$ cat config.mk
export PLATFORM = ihp-sg13g2
export DESIGN_NAME = rx_deint_ctrl_wifi
export DESIGN_NICKNAME = d
export VERILOG_FILES = /design/src/rtl/rx_deint_ctrl_wifi_pkg.sv /design/src/rtl/rx_deint_ctrl_wifi.sv
export SDC_FILE = /design/constraint.sdc
export NUM_CORES = 1
export LEC_CHECK = 0
export BUFFER_PORTS_ARGS = -buffer_cell sg13g2_buf_2
export CORE_MARGIN = 20
export CORE_UTILIZATION = 51
export DETAILED_ROUTE_END_ITERATION = 16
export PLACE_DENSITY_LB_ADDON = 0.2
export SYNTH_ARGS = -nofsm -noshare
export SYNTH_HDL_FRONTEND = slang
export SYNTH_SLANG_ARGS = --single-unit
$ cat constraint.sdc
create_clock -name clk -period 1.5 [get_ports clk]
set_input_delay 0.075 -clock clk [delete_from_list [all_inputs] [get_ports clk]]
set_output_delay 0.075 -clock clk [all_outputs]
set_load 0.005 [all_outputs]
$ cat src/rtl/rx_deint_ctrl_wifi_pkg.sv
// Shared WIFI PHY constants: OFDM block length and controller state encoding.
package rx_deint_ctrl_wifi_pkg;

    localparam int NCBPS_WIFI = 192;

    localparam logic [2:0] ST_IDLE   = 3'd0;
    localparam logic [2:0] ST_FILL   = 3'd1;
    localparam logic [2:0] ST_LAUNCH = 3'd2;
    localparam logic [2:0] ST_DRAIN  = 3'd3;
    localparam logic [2:0] ST_NEXT   = 3'd4;
    localparam logic [2:0] ST_ERR    = 3'd5;

endpackage

$ cat src/rtl/rx_deint_ctrl_wifi.sv
// Sequencer that fills the external deinterleaver one OFDM symbol at a time and
// drains it, counting symbols per packet and flagging protocol/timeout errors.
//
// state  | meaning
// IDLE   | waiting for start
// FILL   | accepting NCBPS coded bits from the demapper
// LAUNCH | one cycle with the deinterleaver frozen so the block is not overwritten
// DRAIN  | deinterleaver emits the block; counted and timed
// NEXT   | symbol done; end the packet or refill
// ERR    | sticky error set, done pulsed, back to IDLE
module rx_deint_ctrl_wifi
    import rx_deint_ctrl_wifi_pkg::*;
#(
    parameter int NCBPS   = NCBPS_WIFI,
    parameter int TIMEOUT = 1023
) (
    input  logic       clk,
    input  logic       reset,
    input  logic       start,
    input  logic [7:0] num_symbols,
    input  logic       in_valid,
    output logic       in_ready,
    output logic       deint_enable,
    output logic       deint_valid_in,
    input  logic       deint_finished,
    input  logic       deint_valid_out,
    output logic [7:0] sym_count,
    output logic       busy,
    output logic       done,
    output logic       error
);

    localparam int              TW         = $clog2(TIMEOUT + 1);
    localparam logic [7:0]      NCBPS_C    = 8'(NCBPS);
    localparam logic [TW-1:0]   TIMER_LAST = TW'(TIMEOUT - 1);
    localparam logic [TW-1:0]   TIMER_ONE  = TW'(1);

    logic [2:0]    state_q, state_d;
    logic [7:0]    bit_cnt_q, out_cnt_q, sym_count_q, num_sym_q;
    logic [TW-1:0] timer_q;
    logic          fin_low_q, error_q, zero_done_q;

    logic          proto_err, start_acc, last_sym;
    logic [7:0]    out_cnt_eff;

    assign proto_err   = deint_valid_out && (state_q != ST_DRAIN) && (state_q != ST_ERR);
    assign start_acc   = (state_q == ST_IDLE) && start && !proto_err;
    assign last_sym    = (sym_count_q + 8'd1) == num_sym_q;
    // Count a valid_out arriving in the same cycle as finished.
    assign out_cnt_eff = out_cnt_q + {7'd0, deint_valid_out && (out_cnt_q != NCBPS_C)};

    always_ff @(posedge clk) begin
        if (reset) begin
            state_q     <= ST_IDLE;
            bit_cnt_q   <= '0;
            out_cnt_q   <= '0;
            sym_count_q <= '0;
            num_sym_q   <= '0;
            timer_q     <= '0;
            fin_low_q   <= 1'b0;
            error_q     <= 1'b0;
            zero_done_q <= 1'b0;
        end else begin
            state_q     <= state_d;
            zero_done_q <= start_acc && (num_symbols == 8'd0);
            if (start_acc) begin
                num_sym_q   <= num_symbols;
                bit_cnt_q   <= '0;
                out_cnt_q   <= '0;
                sym_count_q <= '0;
                error_q     <= 1'b0;
            end
            if ((state_q == ST_FILL) && in_valid && (bit_cnt_q != NCBPS_C))
                bit_cnt_q <= bit_cnt_q + 8'd1;
            if (state_q == ST_LAUNCH) begin
                timer_q   <= '0;
                fin_low_q <= 1'b0;
            end
            if (state_q == ST_DRAIN) begin
                out_cnt_q <= out_cnt_eff;
                timer_q   <= timer_q + TIMER_ONE;
                if (!deint_finished)
                    fin_low_q <= 1'b1;
            end
            if (state_q == ST_NEXT) begin
                sym_count_q <= sym_count_q + 8'd1;
                if (!last_sym) begin
                    bit_cnt_q <= '0;
                    out_cnt_q <= '0;
                end
            end
            if ((state_d == ST_ERR) && (state_q != ST_ERR))
                error_q <= 1'b1;
        end
    end

    always_comb begin
        state_d = state_q;
        case (state_q)
            ST_IDLE:   if (start && (num_symbols != 8'd0)) state_d = ST_FILL;
            ST_FILL:   if (in_valid && (bit_cnt_q == NCBPS_C - 8'd1)) state_d = ST_LAUNCH;
            ST_LAUNCH: state_d = ST_DRAIN;
            ST_DRAIN: begin
                // A finished level left over from the previous block is ignored until seen low.
                if (deint_finished && fin_low_q)
                    state_d = (out_cnt_eff == NCBPS_C) ? ST_NEXT : ST_ERR;
                else if (timer_q == TIMER_LAST)
                    state_d = ST_ERR;
            end
            ST_NEXT:   state_d = last_sym ? ST_IDLE : ST_FILL;
            ST_ERR:    state_d = ST_IDLE;
            default:   state_d = ST_IDLE;
        endcase
        if (proto_err)
            state_d = ST_ERR;
    end

    always_comb begin
        in_ready       = 1'b0;
        deint_enable   = 1'b0;
        deint_valid_in = 1'b0;
        done           = zero_done_q;
        case (state_q)
            ST_FILL: begin
                in_ready       = 1'b1;
                deint_enable   = 1'b1;
                deint_valid_in = in_valid;
            end
            ST_DRAIN: deint_enable = 1'b1;
            ST_NEXT:  done = zero_done_q | last_sym;
            ST_ERR:   done = 1'b1;
            default: ;
        endcase
    end

    assign busy      = state_q != ST_IDLE;
    assign sym_count = sym_count_q;
    assign error     = error_q;

endmodule

==> results of run 1 <==
area by class of cell:
type	count	area (µm²)	share of cell area, %
multi-input combinational	265	2670	43.5
sequential	48	2360	38.4
timing repair buffer	61	530	8.63
tie	48	348	5.67
clock buffer	9	131	2.13
inverter	19	103	1.68
routing by layer:
layer | GRT usage, % | vias to the layer above | wire length, µm
Metal5 | 0 | - | 0
Metal3 | 9.07 | 64 | 3590
Metal4 | 0.305 | 0 | 408
Metal2 | 18.2 | 1119 | 5320
Metal1 | - | 1392 | -
power by group:
part | internal, mW | total (mW) | switching [mW]
clock | 0.221 | 0.494 | 0.273
combinational | 0.0774 | 0.206 | 0.129
sequential | 1.76 | 1.78 | 0.0191
total | 2.06 | 2.48 | 0.421
cell usage in the layout, fill, tap and decap left out, types with 13 or more instances in the layout:
| master | synthesis | routed |
|---|---|---|
| a21oi_1 | 32 | 32 |
| dfrbpq_1 | 48 | 44 |
| inv_1 | 19 | 19 |
| xnor2_1 | 15 | 15 |
| buf_4 | 0 | 13 |
| tiehi | 1 | 48 |
| nand2_1 | 37 | 37 |
| nor3_1 | 15 | 15 |
| buf_1 | 13 | 25 |
| o21ai_1 | 20 | 20 |
| buf_2 | 0 | 32 |
| nor2_1 | 36 | 36 |
logic make-up (layout without fill, tap and decap cells):
logic type,count (synthesis),in the layout
DFF,48,48
other,1,48
xor gates and xnor gates,23,23
buffers and inverters,35,89
AOI/OAI and AO/OA,67,67
and+or+nand+nor,172,172
muxes,3,3
worst register-to-register path, delay by kind of cell, from the launching register on:
family / cells / stage delay, ns
buf+inv: 2 / 0.27
xor+xnor: 1 / 0.09
compound gates: 1 / 0.11
flops: 1 / 0.20
simple gates: 4 / 0.62
flip-flops by register name (all words and copies together), names as in the netlist:
| register | flops |
|---|---|
| fin_low_q | 1 |
| timer_q | 10 |
| error | 1 |
| state_q | 3 |
| bit_cnt_q | 8 |
| zero_done_q | 1 |
| out_cnt_q | 8 |
| sym_count | 8 |
| num_sym_q | 8 |
worst max path at each step:
stage                            start      endpoint  depth (start not counted)
after global placement    sym_count[0]  out_cnt_q[7]                          8
final                     sym_count[3]          done                          7
after floorplan           sym_count[1]  bit_cnt_q[5]                          8
after CTS                 sym_count[1]          done                          8
after detailed placement  sym_count[0]  out_cnt_q[7]                          8
after global routing      sym_count[3]          done                          8
stage by stage:
step	total power, mW	utilization, %	cell area (µm²)
final	2.48	61.4	6140
after global routing	2.57	61.4	6140
after CTS	2.49	61.0	6100
after detailed placement	2.00	59.3	5930
after global placement	2.00	59.3	5930
after floorplan	1.93	-	5640
timing repair:
| action | CTS | global route |
|---|---|---|
| setup buffers | 4 | 3 |
| gates resized for setup | 3 | 6 |
| pin swaps | 2 | 5 |
| endpoints found under the setup margin | 4 | 14 |
==> impl_metrics.toml, run 1 <==
[status]
outcome = "finished, final reports clean"

[setup_path]
cp_top_family = "simple AND/OR/NAND/NOR gates"
rr_endpoint = "out_cnt_q[7]"
worst_ep_arrival_time_ns = 1.37
r2r_cells = 8
worstSetupPathType = "register to primary output"
cp-start-kind = "register"
cp_num_buf_inv = 1
critPathMaxStageDelay_ns = 0.20
r2r-start = "sym_count[3]"
cp_cell_sequence = "and4_1 > and3_2 > xnor2_1 > nor4_2 > a21oi_1 > o21ai_1 > buf_2"
required_ns = 1.42
reg2reg_slack_ns = 0.09
cp-end-kind = "primary output"
crit_slowest_cell = "dfrbpq_2"
crit_fanout = 4

[timing]
relSlewSlack_pct = 88.5
finalClockSkew_ns = 0.00765
hold_viol = 0
slew_violations = 0
fin_crit_ns = 1.44
min_period_over_period_pct = 96.2
finalSetupTns_ns = 0
hold-worst-slack_ns = 0.0224
setup_slack_ns = 0.0576
max_slew.worst_pin.slew_ns = 0.289
fanout_violations = 0
rsz0062_at_grt = "true"
fmax_mhz = 693
setup_viol = 0

[synth]
yosysTopAreaCellShare_pct = 44.4
ys.flop_type = "dfrbpq_1"
synth_comb_area_leader = "simple AND/OR/NAND/NOR gates"
yosys-top-cells-count = "dfrbpq_1 (48), nand2_1 (37), nor2_1 (36)"
synth_cell_types = 29
synth_top_cell_by_area = "dfrbpq_1"
synthXorXnorAreaFrac_pct = 6.30
synth.avg_cell_area_um2 = 15.2
syn_inst = 349
synth_area_leaders = "dfrbpq_1 (44%), a21oi_1 (5.5%), nand2_1 (5.1%)"
syn-cell-area_um2 = 5300
ys.warnings.count = 1
ys_seq_area_share_pct = 44.4
synth_seq_cells = 48
synth_mux_area_share_pct = 1.03
synthSimpleGateAreaFrac_pct = 30.5
synth-compound-area-share_pct = 12.5
yosys.cell_count.top_type = "dfrbpq_1"

[die]
start_util_pct = 53.0
die_width_um = 142
die_h_um = 142
ios = 28
core_area_um2 = 10000
n_tap_cell = 0
die_area_um2 = 20100
rows = 26

[cts]
clock-sinks = 48
clkTransAtPathRegs_ns = 0.04
clock-root-buffer = "buf_4"
cts_tree = "done"
ctsHoldBuffers = 0
cts_buffer_depth = 2
clk-insertion-delay-late_ns = 0.23
cts-buffers-inserted = 9
htree_levels = 3

[place]
dp_hpwl_um = 7230
io_buffers = 27
dp_slack_ns = 0.0468
numPlacedInstances = 434
gp_congestion = 0.471

[route]
routed_wl_um = 9320
drtIter0Drc = 116
wl_per_cell_um = 20.7
num_vias = 2575
drcViolationCount = 0
ant_nets = 0
via_per_inst = 5.72
drt_pre_antenna_iters = 4

[worst_hold_path]
min_from = "num_symbols[4]"
hold_path_depth = 3
min_to = "num_sym_q[4]"
hold_path_class = "input pin to register"

[cells_and_area]
fillCellCount = 566
layoutNonFillerInstCount = 450
nets = 466
antenna_cells = 0
drive_gt1_share_pct = 14.4
syn2layout_area_growth_pct = 15.9

[global_routing]
antenna_found_initial = 0
globalRouteTotalUtil_pct = 6.59
grt_pass1_vias = 2499
grt_overflow = 0
grt_max_degree = 9
grt_pass1_wl_um = 15000

[run]
maxCapViolCount = 0

[power_and_ir_drop]
p_leak_nw = 258
p_per_area_nw_per_um2 = 403
ir_worst_vdd_uv = 5680
(Power assumes the default switching activity.)
==> inputs of run 2 (changes only) <==
- clock period: 1.5 -> 1.35 ns (I/O delays scaled with it)
==> impl_metrics.toml, run 2 (synthesized netlist as in run 1, its figures left out) <==
[cts]
cts_buffer_depth = 2
cts-buffers-inserted = 9
clk-insertion-delay-late_ns = 0.24
clkTransAtPathRegs_ns = 0.05
htree_levels = 3
cts_tree = "done"
clock-root-buffer = "buf_4"
clock-sinks = 48

[cells_and_area]
largest_reg_flops = 10
nets = 494
final_cell_mix = "tiehi (48), buf_1 (46), dfrbpq_1 (44)"
fin_area_um2 = 6530
drive_gt1_share_pct = 15.1
layoutNonFillerInstCount = 485
post-route-util_pct = 65.3
antenna_cells = 0
regMostFlops = "timer_q"
fillCellCount = 523
syn2layout_area_growth_pct = 23.3
final_common_cell = "tiehi"

[power_and_ir_drop]
p_per_area_nw_per_um2 = 441
p_leak_nw = 244
ir_worst_vdd_uv = 5140

[global_routing]
grt_pass1_wl_um = 16200
globalRouteTotalUtil_pct = 7.10
antenna_found_initial = 0
grt_max_degree = 9
grt_overflow = 0
grt_pass1_vias = 2690

[timing]
fmax_mhz = 679
rsz0062_at_grt = "true"
relSlewSlack_pct = 87.0
fin_crit_ns = 1.47
fanout_violations = 0
hold_viol = 0
setup_slack_ns = -0.124
finalClockSkew_ns = 0.00533
min_period_over_period_pct = 109
setup_viol = 7
max_slew.worst_pin.slew_ns = 0.327
slew_violations = 0

[run]
maxCapViolCount = 0

[setup_path]
crit_fanout = 5
critical_path.most_common_cell = "buf_2"
cp-start-kind = "register"
crit_slowest_cell = "dfrbpq_1"
reg2reg_slack_ns = -0.02
cp_cell_sequence = "and2_1 > and3_1 > xnor2_1 > nor4_2 > buf_2 > a21oi_2 > o21ai_1 > buf_2"
worst_ep_arrival_time_ns = 1.41
worstSetupPathType = "register to primary output"
cp-end-kind = "primary output"
required_ns = 1.28
critPathMaxStageDelay_ns = 0.24

[status]
violations = "setup timing"
outcome = "complete, but fails checks"

[die]
die_width_um = 142
start_util_pct = 53.0
core_area_um2 = 10000
ios = 28
rows = 26
n_tap_cell = 0
die_h_um = 142
die_area_um2 = 20100

[route]
drcViolationCount = 0
via_per_inst = 5.66
routed_wl_um = 10000
drt_pre_antenna_iters = 4
wl_per_cell_um = 20.7
num_vias = 2743
ant_nets = 0
drtIter0Drc = 209

[place]
gp_congestion = 0.470
dp_hpwl_um = 7660
numPlacedInstances = 443
placed_area_um2 = 6010
io_buffers = 27

[worst_hold_path]
hold_path_class = "input pin to register"
## run 2: cell types whose count changed in the layout (fill, tap and decap cells not counted), sizes merged
cell | previous run | this run
buf | 70 | 96
dlygate4sd3 | 0 | 9
## run 2: per-stage QoR
| step | setup slack, ns | TNS [ns] | hold WS [ns] | power [mW] |
|---|---|---|---|---|
| 6_report | -0.124 | -0.246 | 0.0639 | 2.88 |
| 5_1_grt | -0.261 | -1.99 | 0.0636 | 3.00 |
| 4_1_cts | -0.143 | -0.143 | 0.000823 | 2.89 |
| 3_5_place_dp | -0.0468 | -0.103 | 0.251 | 2.23 |
| 3_3_place_gp | 0.0368 | 0 | 0.251 | 2.22 |
| 2_1_floorplan | -0.0448 | -0.422 | 0.173 | 2.15 |
## run 2: layout make-up
class,instances,area [µm²],share of cell area [%]
clock buffers,16,181,2.78
inverters,19,103,1.58
multi-input cells,265,2700,41.3
flip-flops and latches,48,2360,36.1
tie cells,48,348,5.33
repair buffers,89,842,12.9
## run 2: what timing repair did
action / in CTS / in global routing
endpoints found under the hold margin: 4 / 5
setup buffers: 10 / 8
endpoints found under the setup margin: 7 / 26
hold buffers: 4 / 5
pin swaps: 8 / 8
gates resized for setup: 9 / 2
## run 2: path summary, 6_finish.rpt
path | cells after the start | start | end
max | 8 | sym_count[4] | done
min | 4 | deint_finished | fin_low_q
max reg2reg | 9 | sym_count[0] | bit_cnt_q[4]
min reg2reg | 2 | fin_low_q | fin_low_q
## run 2: worst max-delay path, delay by kind of cell (launching register included)
kind	cells	cell delay, ns
flops	1	0.24
xor+xnor	1	0.10
compound gates	2	0.14
simple gates	3	0.46
buf+inv	2	0.22
## run 2: where the power goes
part           total (mW)  switching (mW)  internal, mW
logic               0.276           0.160         0.116
registers            1.97          0.0173          1.95
clock network       0.639           0.335         0.304
total                2.88           0.513          2.37
## run 2: metal layers
metal	track usage, %	vias up	wire [µm]
Metal1	-	1465	-
Metal2	19.4	1206	5830
Metal3	10.1	72	3860
Metal4	0.0705	0	363
Metal5	0	-	0
==> inputs of run 3 (changes only) <==
- CORE_ASPECT_RATIO: not set -> 0.6
==> impl_metrics.toml, run 3 (synthesized netlist as in run 1, its figures left out) <==
[setup_path]
cp-start-kind = "register"
r2r-start = "sym_count[1]"
critical_path.most_common_cell = "buf_2"
crit_start = "sym_count[1]"
required_ns = 1.28
cp-end-kind = "primary output"
crit_slowest_cell = "dfrbpq_2"
cp_cell_sequence = "buf_1 > and4_1 > and3_1 > xnor2_1 > nor4_2 > buf_2 > a21oi_2 > o21ai_1 > buf_2"
critPathMaxStageDelay_ns = 0.20
r2r_cells = 9
worstSetupPathType = "register to primary output"
reg2reg_slack_ns = -0.07
rr_endpoint = "out_cnt_q[4]"
worst_ep_arrival_time_ns = 1.45
crit_fanout = 4

[timing]
setup_slack_ns = -0.167
rsz0062_at_grt = "true"
slew_violations = 0
hold-worst-slack_ns = 0.0134
relSlewSlack_pct = 86.9
finalSetupTns_ns = -0.811
max_slew.worst_pin.slew_ns = 0.329
min_period_over_period_pct = 112
fmax_mhz = 659
fin_crit_ns = 1.52
finalClockSkew_ns = 0.00576
fanout_violations = 0
hold_viol = 0
setup_viol = 16

[route]
dr_wl_metal4_um = 180
wl_metal2_um = 5020
drtIter0Drc = 85
routed_wl_um = 10100
drcViolationCount = 0
num_vias = 2672
ant_nets = 0
via_per_inst = 5.60
highest_layer = "Metal4"
wl_per_cell_um = 21.2
drt_pre_antenna_iters = 4
route.metal3.wl_um = 4910

[power_and_ir_drop]
p_leak_nw = 234
p_per_area_nw_per_um2 = 443
ir_worst_vdd_uv = 8940

[worst_hold_path]
hold_path_depth = 3
min_from = "num_symbols[4]"
min_to = "num_sym_q[4]"
hold_path_class = "input pin to register"

[die]
start_util_pct = 53.5
die_h_um = 119
rows = 20
core_area_um2 = 9910
die_area_um2 = 20400
ios = 28
die_width_um = 172
n_tap_cell = 0

[cts]
clkTransAtPathRegs_ns = 0.05
htree_levels = 3
cts_buffer_depth = 2
cts_tree = "done"
clock-root-buffer = "buf_4"
cts-buffers-inserted = 9
clock-sinks = 48
clk-insertion-delay-late_ns = 0.23

[cells_and_area]
drive_gt1_share_pct = 17.0
regMostFlops = "timer_q"
final_cell_mix = "tiehi (48), buf_1 (45), dfrbpq_1 (44)"
final_common_cell = "tiehi"
syn2layout_area_growth_pct = 22.7
largest_reg_flops = 10
fillCellCount = 541
nets = 486
antenna_cells = 0

[status]
violations = "setup timing"
outcome = "complete, but fails checks"

[global_routing]
antenna_found_initial = 0
grt_overflow = 0
globalRouteTotalUtil_pct = 6.95
grt_pass1_wl_um = 16300
grt_pass1_vias = 2761
grt_max_degree = 9

[place]
io_buffers = 27
dp_hpwl_um = 7830
gp_congestion = 0.476

[run]
maxCapViolCount = 0
run 3: per-layer routing:
metal | up-vias | track usage [%]
Metal1 | 1446 | -
Metal2 | 1181 | 16.1
Metal3 | 45 | 12.1
Metal4 | 0 | 0
Metal5 | - | 0
run 3: layout make-up:
| type | instances | area [µm²] | area share (%) |
|---|---|---|---|
| multi-input cells | 265 | 2750 | 42.3 |
| flip-flops and latches | 48 | 2360 | 36.3 |
| repair buffers | 81 | 758 | 11.7 |
| tie cells | 48 | 348 | 5.36 |
| clock buffers | 16 | 181 | 2.79 |
| inverters | 19 | 103 | 1.59 |
run 3: where the power goes:
group / internal (mW) / switching [mW]
Combinational: 0.112 / 0.167
Sequential: 1.95 / 0.0163
Clock: 0.304 / 0.332
run 3: worst max path at each step:
stage	slack, ns	cells after the start	to
3_5_place_dp	-0.005	8	bit_cnt_q[0]
2_1_floorplan	-0.04	8	bit_cnt_q[5]
3_3_place_gp	0.03	8	bit_cnt_q[2]
6_report	-0.17	9	done
5_1_grt	-0.26	9	done
4_1_cts	-0.18	9	done
run 3: worst max-delay path, delay by kind of cell (launching register included):
kind / cells / cell delay, ns
buffers and inverters: 3 / 0.32
XOR/XNOR: 1 / 0.09
flip-flops: 1 / 0.20
AO/OA/AOI/OAI: 2 / 0.15
AND/OR/NAND/NOR: 3 / 0.45
run 3: stage by stage:
| stage | std cells | area [µm²] | utilization [%] | setup slack [ns] | total power [mW] |
|---|---|---|---|---|---|
| floorplan | 396 | 5640 | - | -0.0448 | 2.15 |
| global placement | 448 | 6060 | 61.2 | 0.0320 | 2.23 |
| detailed placement | 448 | 6060 | 61.2 | -0.00464 | 2.23 |
| CTS | 469 | 6390 | 64.5 | -0.182 | 2.89 |
| global route | 477 | 6500 | 65.6 | -0.261 | 2.98 |
| finish | 477 | 6500 | 65.6 | -0.167 | 2.88 |
run 3: what timing repair did:
action | 4_1_cts | 5_1_grt
gates resized for setup | 12 | 9
gates cloned | 0 | 0
endpoints found under the setup margin | 11 | 28
setup buffers | 4 | 8
hold buffers | 1 | 1
pin swaps | 9 | 8
endpoints found under the hold margin | 1 | 1
